File: src/rtl/control_cmd_dispatch.sv
// ============================================================================
// Module   : control_cmd_dispatch
// Brief    : Byte-stream command front-end for control_cmd_readrow; decodes
//            opcodes, forwards readrow payloads and sets brightness.
// Revision : 1.0 - initial release
// ============================================================================
`timescale 1ns/1ps
`default_nettype none

module control_cmd_dispatch #(
    parameter int          BYTES_PER_PIXEL   = 2,
    parameter int          PIXEL_WIDTH       = 8,
    parameter int          BRIGHTNESS_LEVELS = 4,
    parameter logic [7:0]  OP_READROW        = 8'h4C,
    parameter logic [7:0]  OP_BRIGHTNESS     = 8'h54,
    parameter int          GAP_TIMEOUT       = 4096,
    parameter int          DONE_TIMEOUT      = 16
) (
    input  logic                                 clk,
    input  logic                                 reset,
    input  logic [7:0]                           rx_data,
    input  logic                                 rx_valid,
    output logic [7:0]                           readrow_data,
    output logic                                 readrow_enable,
    input  logic                                 readrow_done,
    output logic                                 readrow_abort,
    output logic [$clog2(BRIGHTNESS_LEVELS)-1:0] brightness,
    output logic                                 busy,
    output logic                                 error
);

    localparam int c_PAYLOAD = PIXEL_WIDTH * BYTES_PER_PIXEL + 1;
    localparam int c_CNT_W   = $clog2(c_PAYLOAD + 1);
    localparam int c_GAP_W   = $clog2(GAP_TIMEOUT + 1);
    localparam int c_DONE_W  = $clog2(DONE_TIMEOUT + 1);
    localparam int c_BRT_W   = $clog2(BRIGHTNESS_LEVELS);

    localparam logic [c_CNT_W-1:0]  c_LAST_BYTE = c_CNT_W'(c_PAYLOAD - 1);
    localparam logic [c_GAP_W-1:0]  c_GAP_LAST  = c_GAP_W'(GAP_TIMEOUT - 1);
    localparam logic [c_DONE_W-1:0] c_DONE_LAST = c_DONE_W'(DONE_TIMEOUT - 1);
    localparam logic [8:0]          c_LEVELS    = 9'(BRIGHTNESS_LEVELS);
    localparam logic [c_BRT_W-1:0]  c_BRT_RST   = c_BRT_W'(BRIGHTNESS_LEVELS - 1);

    typedef enum logic [1:0] {
        S_IDLE       = 2'd0,
        S_FWD        = 2'd1,
        S_WAIT_DONE  = 2'd2,
        S_BRIGHT_ARG = 2'd3
    } state_t;

    state_t               r_state,      w_state_nxt;
    logic [c_CNT_W-1:0]   r_byte_cnt,   w_byte_cnt_nxt;
    logic [c_GAP_W-1:0]   r_gap_cnt,    w_gap_cnt_nxt;
    logic [c_DONE_W-1:0]  r_done_cnt,   w_done_cnt_nxt;
    logic [7:0]           r_data,       w_data_nxt;
    logic [c_BRT_W-1:0]   r_brightness, w_brightness_nxt;
    logic                 r_enable,     w_enable_nxt;
    logic                 r_abort,      w_abort_nxt;
    logic                 r_error,      w_fault;
    logic                 r_busy;

    always_ff @(posedge clk) begin
        if (!reset) begin
            r_state      <= S_IDLE;
            r_byte_cnt   <= '0;
            r_gap_cnt    <= '0;
            r_done_cnt   <= '0;
            r_data       <= '0;
            r_brightness <= c_BRT_RST;
            r_enable     <= 1'b0;
            r_abort      <= 1'b0;
            r_error      <= 1'b0;
            r_busy       <= 1'b0;
        end else begin
            r_state      <= w_state_nxt;
            r_byte_cnt   <= w_byte_cnt_nxt;
            r_gap_cnt    <= w_gap_cnt_nxt;
            r_done_cnt   <= w_done_cnt_nxt;
            r_data       <= w_data_nxt;
            r_brightness <= w_brightness_nxt;
            r_enable     <= w_enable_nxt;
            r_abort      <= w_abort_nxt;
            // Keep error a single-cycle pulse even if faults arrive back to back
            r_error      <= w_fault & ~r_error;
            r_busy       <= (w_state_nxt != S_IDLE);
        end
    end

    always_comb begin
        w_state_nxt      = r_state;
        w_byte_cnt_nxt   = r_byte_cnt;
        w_gap_cnt_nxt    = r_gap_cnt;
        w_done_cnt_nxt   = r_done_cnt;
        w_data_nxt       = r_data;
        w_brightness_nxt = r_brightness;
        w_enable_nxt     = 1'b0;
        w_abort_nxt      = 1'b0;
        w_fault          = 1'b0;

        case (r_state)
            S_IDLE: begin
                if (rx_valid) begin
                    if (rx_data == OP_READROW) begin
                        w_state_nxt    = S_FWD;
                        w_byte_cnt_nxt = '0;
                        w_gap_cnt_nxt  = '0;
                    end else if (rx_data == OP_BRIGHTNESS) begin
                        w_state_nxt    = S_BRIGHT_ARG;
                        w_gap_cnt_nxt  = '0;
                    end else begin
                        w_fault        = 1'b1;
                    end
                end
            end

            S_FWD: begin
                if (readrow_done) begin
                    // Downstream finished before it had the whole payload
                    w_fault     = 1'b1;
                    w_state_nxt = S_IDLE;
                    w_data_nxt  = '0;
                end else if (rx_valid) begin
                    w_data_nxt     = rx_data;
                    w_enable_nxt   = 1'b1;
                    w_gap_cnt_nxt  = '0;
                    w_byte_cnt_nxt = r_byte_cnt + 1'b1;
                    if (r_byte_cnt == c_LAST_BYTE) begin
                        w_state_nxt    = S_WAIT_DONE;
                        w_done_cnt_nxt = '0;
                    end
                end else if (r_gap_cnt == c_GAP_LAST) begin
                    w_abort_nxt = 1'b1;
                    w_fault     = 1'b1;
                    w_state_nxt = S_IDLE;
                    w_data_nxt  = '0;
                end else begin
                    w_gap_cnt_nxt = r_gap_cnt + 1'b1;
                end
            end

            S_WAIT_DONE: begin
                if (rx_valid) begin
                    w_fault = 1'b1;
                end
                // done takes priority so a done on the expiry cycle is a success
                if (readrow_done) begin
                    w_state_nxt = S_IDLE;
                    w_data_nxt  = '0;
                end else if (r_done_cnt == c_DONE_LAST) begin
                    w_abort_nxt = 1'b1;
                    w_fault     = 1'b1;
                    w_state_nxt = S_IDLE;
                    w_data_nxt  = '0;
                end else begin
                    w_done_cnt_nxt = r_done_cnt + 1'b1;
                end
            end

            S_BRIGHT_ARG: begin
                if (rx_valid) begin
                    if ({1'b0, rx_data} < c_LEVELS) begin
                        w_brightness_nxt = rx_data[c_BRT_W-1:0];
                    end else begin
                        w_fault = 1'b1;
                    end
                    w_state_nxt = S_IDLE;
                end else if (r_gap_cnt == c_GAP_LAST) begin
                    w_fault     = 1'b1;
                    w_state_nxt = S_IDLE;
                end else begin
                    w_gap_cnt_nxt = r_gap_cnt + 1'b1;
                end
            end

            default: begin
                w_state_nxt = S_IDLE;
            end
        endcase
    end

    assign readrow_data   = r_data;
    assign readrow_enable = r_enable;
    assign readrow_abort  = r_abort;
    assign brightness     = r_brightness;
    assign busy           = r_busy;
    assign error          = r_error;

endmodule

`default_nettype wire

File: config.mk
export PLATFORM = ihp-sg13g2
export DESIGN_NAME = control_cmd_dispatch
export DESIGN_NICKNAME = d
export VERILOG_FILES = /design/src/rtl/control_cmd_dispatch.sv
export SDC_FILE = /design/constraint.sdc
export NUM_CORES = 1
export LEC_CHECK = 0
export BUFFER_PORTS_ARGS = -buffer_cell sg13g2_buf_2
export CAP_MARGIN = 20
export CORE_MARGIN = 18
export CORE_UTILIZATION = 59
export CTS_CLUSTER_DIAMETER = 50
export CTS_CLUSTER_SIZE = 6
export DETAILED_ROUTE_END_ITERATION = 16
export GPL_TIMING_DRIVEN = 0
export PLACE_DENSITY = 0.82
export REMOVE_ABC_BUFFERS = 1
export SYNTH_ARGS = -nofsm -noshare
export SYNTH_HDL_FRONTEND = slang
export SYNTH_SLANG_ARGS = --single-unit
File: constraint.sdc
create_clock -name clk -period 1.8 [get_ports clk]
set_clock_uncertainty 0.2 [all_clocks]
set_input_delay 0 -clock clk [delete_from_list [all_inputs] [get_ports clk]]
set_output_delay 0 -clock clk [all_outputs]
set_load 0.02 [all_outputs]
==> metrics.log, run 1 <==
INFO  metric power_report.internal_total = 1.382 mW
INFO  metric finalInstanceArea = 5068 µm²
INFO  metric cpMaxStageDelayCell = sg13g2_dfrbpq_1
INFO  metric yosysWarnings = 1
INFO  metric metal4_length = 210 µm
INFO  metric maxSlewViolCount = 0
INFO  metric static-leakage-power = 143.2 nW
INFO  metric layout-drive-gt1-share = 13.09%
INFO  metric worst-endpoint-arrival = between 1500 and 2000 ps
INFO  metric vdd_ir_drop_max = approximately 2.1 mV
INFO  metric critical_path.endpoint_type = flip-flop
INFO  metric syn-mean-instance-area = 14.63 µm²
INFO  metric total_setup_violations_reported_at_the_end_of_the_flow = 0
INFO  metric num-nets-final = just under 400
INFO  metric die_h = about 120 µm
INFO  metric timing.setup.tns = 0 ps
INFO  metric synthesis.instances = a little under 300
INFO  metric drt-pass1-iter-count = 4
INFO  metric timing.max_slew.rel_slack = a little over four fifths
INFO  metric routed_wire_length_per_instance = 20.56 µm
INFO  metric report.power.total = approximately 1.6 mW
INFO  metric clock_slew_at_reported_path_ffs = 40 ps
INFO  metric metal3WireLength = 3.223 mm
INFO  metric startpoint_class = flip-flop
INFO  metric design.die.area = 14,560 µm²
INFO  metric design.portCount = 26
INFO  metric port-buffer-count = 25
INFO  metric p_sw = 0.2422 mW
INFO  metric power.density = 320.5 nW/µm²
INFO  metric netlist-cell-type-count = 33
INFO  metric setup_repair_after_global_routing_missed_its_margin = false
INFO  metric tritoncts = built
INFO  metric worstHoldPathType = flip-flop to flip-flop
INFO  metric initial_utilization = 60.52%
INFO  metric antenna_left = 0
INFO  metric grt_remaining_overflow = 0
INFO  metric grt_max_degree = 9
INFO  metric final.min_clock_period = 1643 ps
INFO  metric largest_stage_delay_on_the_critical_path = 180 ps
INFO  metric dominantRegCellSynth = sg13g2_dfrbpq_1
INFO  metric ys_ff_latch = 39
INFO  metric clk_root_buf = sg13g2_buf_4
INFO  metric filler_cell_count_in_the_final_layout = between 300 and 400
INFO  metric cp_data_required_time = 1700 ps
INFO  metric drt_iter0_drc = 125
INFO  metric grt.total_usage = 7.918%
INFO  metric setup.worst_path.class = flip-flop to flip-flop
INFO  metric grt_pass1_vias = 2,206
INFO  metric crit_chain = buf_1 -> buf_2 -> inv_1 -> nor3_2 -> buf_1 -> buf_2 -> nand3_1 -> nor2b_1 -> nor3_1
INFO  metric layout_worst_path_cycle_share = 91.25%
INFO  metric max_cap_violations = 0
INFO  metric metal2_length = 4.419 mm
INFO  metric seq_power_share = 71.8%
INFO  metric well_tap_count = 0
INFO  metric clock_sinks = 39
INFO  metric dr_total_vias = 2,196
INFO  metric placedInstanceArea = 4699 µm²
INFO  metric outcome = finished, final reports clean
INFO  metric power_frac_comb = 4.9%
INFO  metric die_w = 120.7 µm
INFO  metric totalWireLength = 7.853 mm
INFO  metric synthToLayoutAreaGrowth = 19.87%
INFO  metric core-area = 6985 µm²
INFO  metric cts-buffers-inserted = 9
INFO  metric routability_congestion_estimate_from_global_placement = 0.4919
INFO  metric post_synth_instance_area = 4228 µm²
INFO  metric finalHoldViolCount = 0
INFO  metric p_sw_share = about 15%
INFO  metric dp_hpwl = 5.772 mm
INFO  metric worst_skew_pair.late_latency = 220 ps
INFO  metric grt_pass1_wl = 13.11 mm
INFO  metric clock_tree.buffer_depth = 2
INFO  metric share_clk_of_total_power = 23.3%
INFO  metric post-route-drc-count = 0
INFO  metric vias_per_cell = around 5.7
INFO  metric max_freq = a little over 600 MHz
INFO  metric grt_antenna_before_repair = 0
INFO  metric largest_fanout_on_the_critical_path = 8
INFO  metric worst_pin_slew = roughly 380 ps
INFO  metric number_of_max_fanout_violations_in_the_final_report = 0
INFO  metric clock_tree.htree_level_count = 3
INFO  metric ys_seq_area_share = 45.20%
INFO  metric antenna-diode-count = 0
INFO  metric row_count = 22
-- path summary, 6_finish.rpt --
path | from | endpoint | slack [ps] | cells past startpoint
worst max-delay path | r_state[0]$_SDFF_PN0_ | r_gap_cnt[10]$_SDFFE_PN0P_ | 160 | 9
worst min-delay path | r_byte_cnt[4]$_SDFFE_PN0P_ | r_byte_cnt[4]$_SDFFE_PN0P_ | 100 | 2
worst max register to register | r_state[0]$_SDFF_PN0_ | r_gap_cnt[10]$_SDFFE_PN0P_ | 160 | 9
worst min register to register | r_byte_cnt[4]$_SDFFE_PN0P_ | r_byte_cnt[4]$_SDFFE_PN0P_ | 100 | 2
-- logic make-up after synthesis --
family                 count (synthesis)  synth area share [%]
multiplexers                           1                0.4292
AO/OA/AOI/OAI                         75                 16.65
XOR/XNOR                               1                0.3434
buffers and inverters                 29                 5.966
AND/OR/NAND/NOR                      143                 31.25
flip-flops                            39                 45.20
other                                  1                0.1717
-- repair_timing --
item,in CTS,in global routing
pin swaps,1,1
resized for setup,0,6
hold endpoints to repair,25,0
setup buffers,1,3
setup endpoints to repair,1,22
hold buffers,11,0
-- registers in the layout, summed over array words and instances, names as in the netlist, 2 cells and up --
| name | flops |
|---|---|
| r_gap_cnt | 13 |
| r_byte_cnt | 5 |
| r_state | 2 |
| r_done_cnt | 5 |
| readrow_data | 8 |
| brightness | 2 |
-- metal layers --
layer   track usage [%]  vias up  part of all wire, %
Metal1                -     1179                    -
Metal3            11.37       38                   41
Metal2            21.55      979                   56
Metal4                0        0                  2.7
Metal5                0        -                    0
-- placed cells by master (no fill, tap or decap) --
| master | count |
|---|---|
| sg13g2_a21oi_2 | 2 |
| sg13g2_or4_1 | 2 |
| sg13g2_nand2b_2 | 1 |
| sg13g2_dlygate4sd3_1 | 11 |
| sg13g2_and4_1 | 2 |
| sg13g2_nand3_1 | 9 |
| sg13g2_nor3_2 | 4 |
| sg13g2_or3_1 | 1 |
| sg13g2_buf_2 | 30 |
| sg13g2_nand2_1 | 37 |
| sg13g2_nor3_1 | 8 |
| sg13g2_nor4_1 | 3 |
| sg13g2_nand4_1 | 13 |
| sg13g2_and3_1 | 2 |
| sg13g2_nor4_2 | 2 |
| sg13g2_nor2b_1 | 7 |
| sg13g2_dfrbpq_1 | 39 |
| sg13g2_and2_1 | 6 |
| sg13g2_a21oi_1 | 27 |
| sg13g2_nand2b_1 | 16 |
| sg13g2_buf_1 | 18 |
| sg13g2_nand3b_1 | 2 |
| sg13g2_o21ai_1 | 40 |
| sg13g2_inv_1 | 15 |
| sg13g2_nor2_1 | 19 |
| sg13g2_a21o_1 | 1 |
| sg13g2_xnor2_1 | 1 |
| sg13g2_tiehi | 39 |
| sg13g2_a22oi_1 | 5 |
| sg13g2_mux2_1 | 1 |
| sg13g2_nor2b_2 | 1 |
| sg13g2_buf_4 | 10 |
| sg13g2_or2_1 | 8 |
-- cells in the mapped netlist, types with 4 or more instances --
library cell | count | share of area, %
sg13g2_nand4_1 | 13 | 3.3
sg13g2_nand2_1 | 37 | 6.4
sg13g2_or2_1 | 8 | 1.7
sg13g2_o21ai_1 | 40 | 8.6
sg13g2_nor2_1 | 19 | 3.3
sg13g2_nand2b_1 | 16 | 3.4
sg13g2_buf_4 | 4 | 1.4
sg13g2_a22oi_1 | 5 | 1.3
sg13g2_dfrbpq_1 | 39 | 45
sg13g2_nor2b_1 | 7 | 1.5
sg13g2_inv_1 | 14 | 1.8
sg13g2_a21oi_1 | 27 | 5.8
sg13g2_buf_1 | 6 | 1.0
sg13g2_nor3_1 | 9 | 1.9
sg13g2_nand3_1 | 9 | 1.9
sg13g2_and2_1 | 6 | 1.3
-- metrics by stage --
stage | hold slack [ps] | cells | util (%) | setup WS [ps]
CTS | 102.3 | 379 | 71.90 | 32.07
finish | 98.78 | 382 | 72.55 | 157.5
global placement | -26.98 | 337 | 65.19 | 95.39
floorplan | -134.6 | 312 | - | 313.1
global route | 120.4 | 382 | 72.55 | 38.23
detailed placement | -13.30 | 357 | 67.27 | 12.15
-- area by class of cell --
cell class                 count  area [µm²]  share of cell area [%]
tie                           39       283.0                   5.585
timing repair buffer          60       596.9                   11.78
sequential                    39        1911                   37.70
clock buffer                   9       130.6                   2.578
multi-input combinational    220        2065                   40.74
inverter                      14       76.20                   1.504
clock inverter                 1       5.443                  0.1074
-- power groups by stage --
| stage | clock [mW] | sequential [mW] | combinational (mW) |
|---|---|---|---|
| 6_report | 0.379 | 1.17 | 0.0797 |
| 5_1_grt | 0.420 | 1.16 | 0.0879 |
| 4_1_cts | 0.388 | 1.17 | 0.0763 |
| 3_5_place_dp | 0 | 1.18 | 0.0614 |
| 3_3_place_gp | 0 | 1.18 | 0.0555 |
| 2_1_floorplan | 0 | 1.18 | 0.0279 |
-- critical path, delay by kind of cell (launching register included) --
family                 cells  cell delay [ps]
buffers and inverters      5              760
flip-flops                 1              180
AND/OR/NAND/NOR            4              360
(Power assumes the default switching activity.)
==> inputs of run 2 (changes only) <==
CORE_MARGIN = not set   (was 18)
CORE_UTILIZATION = 60   (was 59)
CTS_BUF_LIST = sg13g2_buf_2 sg13g2_buf_4 sg13g2_buf_8   (was not set)
PLACE_DENSITY = 0.83   (was 0.82)
RECOVER_POWER = 50   (was not set)
==> metrics.log, run 2 (synthesis gave the netlist of run 1 again) <==
INFO  metric outcome = finished, final reports clean
INFO  metric max_cap_violations = 0 (unchanged)
INFO  metric clock_slew_at_reported_path_ffs = 40 ps (about the same)
INFO  metric grt_remaining_overflow = 0 (unchanged)
INFO  metric largest-register = r_gap_cnt
INFO  metric worstHoldPathCells = 2 (unchanged)
INFO  metric row_count = 21 (-4.5%)
INFO  metric placement.setup.worst_slack = 19.65 ps (+7.499 ps)
INFO  metric p_sw_share = 14.81% (-0.099 points)
INFO  metric die_h = 118.9 µm (-1.4%)
INFO  metric worst_skew_pair.late_latency = 220 ps (about the same)
INFO  metric reg2reg_setup_slack = 70 ps (-90 ps)
INFO  metric antenna-diode-count = 0 (unchanged)
INFO  metric cpMaxStageDelayCell = sg13g2_o21ai_1
INFO  metric largest_fanout_on_the_critical_path = 8 (unchanged)
INFO  metric layout_commonest_cell = sg13g2_o21ai_1
INFO  metric total_setup_violations_reported_at_the_end_of_the_flow = 0 (unchanged)
INFO  metric startpoint_of_the_lowest_slack_hold_path = r_byte_cnt[4]$_SDFFE_PN0P_
INFO  metric largest_reg_flops = 13 (unchanged)
INFO  metric antenna_left = 0 (unchanged)
INFO  metric layout_worst_path_cycle_share = 96.01% (+4.8 points)
INFO  metric dp_hpwl = 6.024 mm (+4.4%)
INFO  metric grt.total_usage = 8.524% (+0.61 points)
INFO  metric groute.layer.metal4.usage = 0% (unchanged)
INFO  metric totalWireLength = 8.452 mm (+7.6%)
INFO  metric die_w = 118.9 µm (-1.4%)
INFO  metric clock_tree.htree_level_count = 3 (unchanged)
INFO  metric worst_pin_slew = 368.2 ps (-8.867 ps)
INFO  metric initial_utilization = 63.77% (+3.2 points)
INFO  metric placedInstanceArea = 4699 µm² (unchanged)
INFO  metric reg2reg_to = r_gap_cnt[0]$_SDFFE_PN0P_
INFO  metric seq_power_share = 71.8% (about the same)
INFO  metric p_sw = 0.2406 mW (-0.63%)
INFO  metric timing.setup.tns = 0 ps (unchanged)
INFO  metric post-route-drc-count = 0 (unchanged)
INFO  metric share_clk_of_total_power = 23.1% (-0.2 points)
INFO  metric startpoint_class = flip-flop
INFO  metric routability_congestion_estimate_from_global_placement = 0.4892 (-0.55%)
INFO  metric grt_pass1_vias = 2,233 (+1.2%)
INFO  metric busiest_metal_layer_after_global_routing = Metal2
INFO  metric filler_cell_count_in_the_final_layout = 307 (-7.5%)
INFO  metric crit_path_frequent_cell = sg13g2_buf_2
INFO  metric layoutNonFillerInstCount = 385 (+0.79%)
INFO  metric worst_r2r_startpoint = r_state[1]$_SDFF_PN0_
INFO  metric design.die.area = 14,150 µm² (-2.8%)
INFO  metric routed_wire_length_per_instance = 21.95 µm (+6.8%)
INFO  metric num-nets-final = 398 (+0.76%)
INFO  metric grt_pass1_wl = 13.62 mm (+3.9%)
INFO  metric max_freq = 578.7 MHz (-5.0%)
INFO  metric metal4_length = 612 µm (+190%)
INFO  metric worstHoldPathType = flip-flop to flip-flop
INFO  metric synthToLayoutAreaGrowth = 19.74%
INFO  metric port-buffer-count = 25 (unchanged)
INFO  metric tritoncts = built
INFO  metric timing.critical_path.buf_inv = 4 (-1)
INFO  metric power_report.internal_total = 1.384 mW (+0.15%)
INFO  metric placed_cells_incl_taps = 357 (unchanged)
INFO  metric layout_common_cells = 40 x sg13g2_o21ai_1, 39 x sg13g2_dfrbpq_1, 39 x sg13g2_tiehi
INFO  metric clk_root_buf = sg13g2_buf_4
INFO  metric power_frac_comb = 5.1% (+0.2 points)
INFO  metric clock_tree.buffer_depth = 2 (unchanged)
INFO  metric layout-drive-gt1-share = 8.831% (-4.3 points)
INFO  metric core-area = 6630 µm² (-5.1%)
INFO  metric grt_antenna_before_repair = 0 (unchanged)
INFO  metric groute.layer.metal3.usage = 11.89% (+0.52 points)
INFO  metric grt_max_degree = 9 (unchanged)
INFO  metric hold_path_end = r_byte_cnt[4]$_SDFFE_PN0P_
INFO  metric power.density = 320.9 nW/µm² (+0.14%)
INFO  metric setup.worst_path.class = flip-flop to flip-flop
INFO  metric grt.metal2_usage = 23.67% (+2.1 points)
INFO  metric static-leakage-power = 122.2 nW (-15%)
INFO  metric well_tap_count = 0 (unchanged)
INFO  metric metal3WireLength = 3.421 mm (+6.1%)
INFO  metric path_delay_family = buffers and inverters
INFO  metric worst-endpoint-arrival = 1620 ps (+80 ps)
INFO  metric crit_chain = buf_1 -> buf_2 -> nand2b_1 -> buf_2 -> or3_1 -> o21ai_1 -> buf_2 -> nand2_1 -> a21oi_1
INFO  metric number_of_max_fanout_violations_in_the_final_report = 0 (unchanged)
INFO  metric dr_total_vias = 2,329 (+6.1%)
INFO  metric cp_data_required_time = 1690 ps (about the same)
INFO  metric vdd_ir_drop_max = 3.492 mV (+67%)
INFO  metric worst_r2r_path_depth = 9 (unchanged)
INFO  metric metal2_length = 4.411 mm (-0.18%)
INFO  metric maxSlewViolCount = 0 (unchanged)
INFO  metric finalHoldViolCount = 0 (unchanged)
INFO  metric finalInstanceArea = 5062 µm² (-0.11%)
INFO  metric drt-pass1-iter-count = 4 (unchanged)
INFO  metric final.min_clock_period = 1728 ps (+85.56 ps)
INFO  metric timing.max_slew.rel_slack = 85.31% (+0.35 points)
INFO  metric drt_iter0_drc = 191 (+53%)
INFO  metric finalWorstSetupSlack = 71.90 ps (-85.56 ps)
INFO  metric largest_stage_delay_on_the_critical_path = 190 ps (about the same)
INFO  metric cts-buffers-inserted = 9 (unchanged)
INFO  metric vias_per_cell = 6.049 (+5.2%)
INFO  metric design.portCount = 26 (unchanged)
INFO  metric critical_path.endpoint_type = flip-flop
INFO  metric clock_sinks = 39 (unchanged)
[run 2: cell count changes in the layout (fill, tap and decap cells not counted), sizes merged]
cell | previous run | this run
dlygate4sd3 | 11 | 13
buf | 58 | 59
[run 2: power by group through the flow]
| stage | logic, mW | registers, mW | clock network [mW] |
|---|---|---|---|
| floorplan | 0.0279 | 1.18 | 0 |
| global placement | 0.0556 | 1.18 | 0 |
| detailed placement | 0.0616 | 1.18 | 0 |
| CTS | 0.0792 | 1.17 | 0.387 |
| global route | 0.0911 | 1.16 | 0.420 |
| finish | 0.0832 | 1.17 | 0.375 |
[run 2: timing repair]
item | 4_1_cts | 5_1_grt
hold buffers | 13 | 0
pin swaps | 0 | 2
hold endpoints to repair | 23 | 0
gates resized for setup | 1 | 7
setup buffers | 0 | 5
setup endpoints to repair | 1 | 23
[run 2: layout make-up]
| type | count | area [µm²] | area share [%] |
|---|---|---|---|
| clock buffer | 9 | 130.6 | 2.581 |
| clock inverter | 1 | 5.443 | 0.1075 |
| inverter | 14 | 76.20 | 1.505 |
| multi-input combinational | 220 | 2043 | 40.36 |
| sequential | 39 | 1911 | 37.74 |
| tie | 39 | 283.0 | 5.591 |
| timing repair buffer | 63 | 613.3 | 12.11 |
[run 2: worst max path at each step]
stage                                    startpoint  cells past startpoint  slack, ps                           end
after CTS                     r_state[1]$_SDFF_PN0_                      8          7    r_gap_cnt[11]$_SDFFE_PN0P_
after floorplan           r_gap_cnt[0]$_SDFFE_PN0P_                      5        310     r_gap_cnt[0]$_SDFFE_PN0P_
after global routing          r_state[1]$_SDFF_PN0_                      9        -30     r_gap_cnt[0]$_SDFFE_PN0P_
after global placement    r_gap_cnt[0]$_SDFFE_PN0P_                      5        120  readrow_data[5]$_SDFFE_PN0P_
after detailed placement      r_state[1]$_SDFF_PN0_                      9         20     r_gap_cnt[9]$_SDFFE_PN0P_
final                         r_state[1]$_SDFF_PN0_                      9         70     r_gap_cnt[0]$_SDFFE_PN0P_
[run 2: worst register-to-register path, stage by stage, from the launching register on]
cell             delay [ps]
sg13g2_dfrbpq_1         170
sg13g2_buf_1            120
sg13g2_buf_2            140
sg13g2_nand2b_1         160
sg13g2_buf_2            170
sg13g2_or3_1            160
sg13g2_o21ai_1          190
sg13g2_buf_2            150
sg13g2_nand2_1           50
sg13g2_a21oi_1           90
[run 2: through the flow]
stage | hold slack, ps | util (%) | power (mW)
final | 103.5 | 76.35 | 1.625
after global routing | 121.5 | 76.35 | 1.675
after CTS | 104.3 | 76.16 | 1.632
after detailed placement | -18.46 | 70.88 | 1.242
after global placement | -19.43 | 68.69 | 1.236
after floorplan | -134.6 | - | 1.209
[run 2: metal layers]
metal	part of all wire [%]	up-vias
Metal5	0.083	-
Metal4	7.2	2
Metal3	40	113
Metal2	52	1025
Metal1	-	1189
==> inputs of run 3 (changes only) <==
CAP_MARGIN = 5   (was 20)
CELL_PAD_IN_SITES_DETAIL_PLACEMENT = 0   (was not set)
CELL_PAD_IN_SITES_GLOBAL_PLACEMENT = 1   (was not set)
CORE_UTILIZATION = 47   (was 60)
PLACE_DENSITY = 0.82   (was 0.83)
==> metrics.log, run 3 (synthesis gave the netlist of run 1 again) <==
INFO  metric port-buffer-count = 25 (unchanged)
INFO  metric timing.critical_path.buf_inv = 4 (unchanged)
INFO  metric totalWireLength = 7.918 mm (-6.3%)
INFO  metric count_of_cell_instances_traversed_by_the_critical_path = 9 (unchanged)
INFO  metric clk_root_buf = sg13g2_buf_4
INFO  metric worst_r2r_startpoint = r_state[1]$_SDFF_PN0_
INFO  metric report.power.total = 1.623 mW (-0.12%)
INFO  metric total_setup_violations_reported_at_the_end_of_the_flow = 0 (unchanged)
INFO  metric row_count = 24 (+14%)
INFO  metric routability_congestion_estimate_from_global_placement = 0.4702 (-3.9%)
INFO  metric hold_path_end = readrow_data[2]$_SDFFE_PN0P_
INFO  metric dp_hpwl = 6.100 mm (+1.3%)
INFO  metric cts-buffers-inserted = 9 (unchanged)
INFO  metric cp_data_required_time = 1690 ps (about the same)
INFO  metric die_h = 129.8 µm (+9.2%)
INFO  metric metal4_length = 267 µm (-56%)
INFO  metric grt_antenna_before_repair = 0 (unchanged)
INFO  metric synthToLayoutAreaGrowth = 18.20%
INFO  metric worstHoldPathType = flip-flop to flip-flop
INFO  metric initial_utilization = 49.28% (-14 points)
INFO  metric clock_sinks = 39 (unchanged)
INFO  metric crit_chain = dlygate4sd3_1 -> buf_2 -> buf_1 -> nand2b_2 -> buf_1 -> or3_1 -> o21ai_1 -> nand4_1 -> a22oi_1
INFO  metric multi_input_comb_area = 2038 µm² (-0.27%)
INFO  metric design.die.area = 16,860 µm² (+19%)
INFO  metric core-area = 8578 µm² (+29%)
INFO  metric reg2reg_setup_slack = 120 ps (+50 ps)
INFO  metric largest_reg_flops = 13 (unchanged)
INFO  metric layout_worst_path_cycle_share = 94.22% (-1.8 points)
INFO  metric finalHoldViolCount = 0 (unchanged)
INFO  metric metal2_length = 4.152 mm (-5.9%)
INFO  metric dr_total_vias = 2,217 (-4.8%)
INFO  metric finalWorstSetupSlack = 104.1 ps (+32.20 ps)
INFO  metric static-leakage-power = 240.0 nW (+97%)
INFO  metric grt.total_usage = 6.648% (-1.9 points)
INFO  metric worst_r2r_path_depth = 7 (-2)
INFO  metric reg2reg_to = r_gap_cnt[11]$_SDFFE_PN0P_
INFO  metric routed_wire_length_per_instance = 20.78 µm (-5.3%)
INFO  metric power.density = 324.7 nW/µm² (+1.2%)
INFO  metric maxSlewViolCount = 0 (unchanged)
INFO  metric startpoint_class = input pin
INFO  metric grt_pass1_wl = 12.84 mm (-5.8%)
INFO  metric outcome = finished, final reports clean
INFO  metric worst_skew_pair.late_latency = 230 ps (about the same)
INFO  metric share_of_the_core_filled_with_cells = 58.25% (-18 points)
INFO  metric timing.max_slew.rel_slack = 82.49% (-2.8 points)
INFO  metric layout_common_cells = 40 x sg13g2_o21ai_1, 39 x sg13g2_dfrbpq_1, 39 x sg13g2_tiehi
INFO  metric grt_pass1_vias = 2,139 (-4.2%)
INFO  metric path_delay_family = buffers and inverters
INFO  metric max_freq = 589.7 MHz (+1.9%)
INFO  metric register_area = 1911 µm² (unchanged)
INFO  metric grt_remaining_overflow = 0 (unchanged)
INFO  metric final.min_clock_period = 1696 ps (-32.20 ps)
INFO  metric placement.setup.worst_slack = 54.52 ps (+34.87 ps)
INFO  metric largest_fanout_on_the_critical_path = 8 (unchanged)
INFO  metric drt-pass1-iter-count = 4 (unchanged)
INFO  metric grt_max_degree = 9 (unchanged)
INFO  metric drt_iter0_drc = 132 (-31%)
INFO  metric startpoint_of_the_lowest_slack_hold_path = readrow_data[2]$_SDFFE_PN0P_
INFO  metric cpMaxStageDelayCell = sg13g2_dlygate4sd3_1
INFO  metric timing.setup.tns = 0 ps (unchanged)
INFO  metric vias_per_cell = 5.819 (-3.8%)
INFO  metric number_of_max_fanout_violations_in_the_final_report = 0 (unchanged)
INFO  metric clock_tree.buffer_depth = 2 (unchanged)
INFO  metric clock_slew_at_reported_path_ffs = 40 ps (about the same)
INFO  metric crit_path_frequent_cell = sg13g2_buf_1
INFO  metric metal3WireLength = 3.489 mm (+2.0%)
INFO  metric largest-register = r_gap_cnt
INFO  metric tritoncts = built
INFO  metric layout_commonest_cell = sg13g2_o21ai_1
INFO  metric die_w = 129.8 µm (+9.2%)
INFO  metric num-nets-final = 394 (-1.0%)
INFO  metric well_tap_count = 0 (unchanged)
INFO  metric worstHoldPathCells = 2 (unchanged)
INFO  metric antenna_left = 0 (unchanged)
INFO  metric filler_cell_count_in_the_final_layout = 498 (+62%)
INFO  metric layout-drive-gt1-share = 7.087% (-1.7 points)
INFO  metric critical_path.endpoint_type = flip-flop
INFO  metric post-route-drc-count = 0 (unchanged)
INFO  metric vdd_ir_drop_max = 5.821 mV (+67%)
INFO  metric design.portCount = 26 (unchanged)
INFO  metric largest_stage_delay_on_the_critical_path = 360 ps (+170 ps)
INFO  metric worst-endpoint-arrival = 1590 ps (-30 ps)
INFO  metric clock_tree.htree_level_count = 3 (unchanged)
INFO  metric max_cap_violations = 0 (unchanged)
INFO  metric worst_pin_slew = 439.0 ps (+70.76 ps)
INFO  metric setup.worst_path.class = input pin to flip-flop
INFO  metric antenna-diode-count = 0 (unchanged)
[run 3: worst reg2reg max path: cells and delay by family (launching register included)]
family,cells,stage delay [ps]
AO/OA/AOI/OAI,2,340
AND/OR/NAND/NOR,3,510
flip-flops,1,180
buffers and inverters,2,320
[run 3: worst max-delay path by stage]
stage,from,end
finish,rx_valid,r_gap_cnt[11]$_SDFFE_PN0P_
global placement,r_gap_cnt[0]$_SDFFE_PN0P_,readrow_data[5]$_SDFFE_PN0P_
global route,reset,readrow_data[5]$_SDFFE_PN0P_
detailed placement,r_gap_cnt[0]$_SDFFE_PN0P_,r_gap_cnt[0]$_SDFFE_PN0P_
floorplan,r_gap_cnt[0]$_SDFFE_PN0P_,r_gap_cnt[0]$_SDFFE_PN0P_
CTS,r_gap_cnt[0]$_SDFFE_PN0P_,r_gap_cnt[0]$_SDFFE_PN0P_
[run 3: power by group]
group	switching (mW)	internal, mW
Sequential	0.000699	1.17
Combinational	0.0463	0.0306
Clock	0.195	0.185
Total	0.242	1.38
[run 3: layer usage]
layer	vias to the layer above	global-route usage, %	share of wire, %
Metal1	1179	-	-
Metal2	982	17.37	52
Metal3	54	10.14	44
Metal4	2	0	3.4
Metal5	-	0	0.13
[run 3: what timing repair did]
action | in CTS | in global routing
endpoints found under the hold margin | 25 | 0
setup buffers | 0 | 3
endpoints found under the setup margin | 0 | 17
gates resized for setup | 0 | 1
hold buffers | 11 | 0
[run 3: final cells by class]
cell class	instances	share of cell area, %
Sequential cell	39	38.24
Multi-Input combinational cell	220	40.78
Inverter	14	1.525
Timing Repair Buffer	59	11.07
Clock inverter	1	0.1089
Clock buffer	9	2.614
Tie cell	39	5.664
[run 3: through the flow]
step / cells / hold WS, ps / area, µm²
finish: 381 / 97.75 / 4997
floorplan: 312 / -134.6 / 4327
global placement: 337 / -25.24 / 4554
detailed placement: 357 / -23.19 / 4699
global route: 381 / 95.43 / 4997
CTS: 378 / 103.6 / 5015
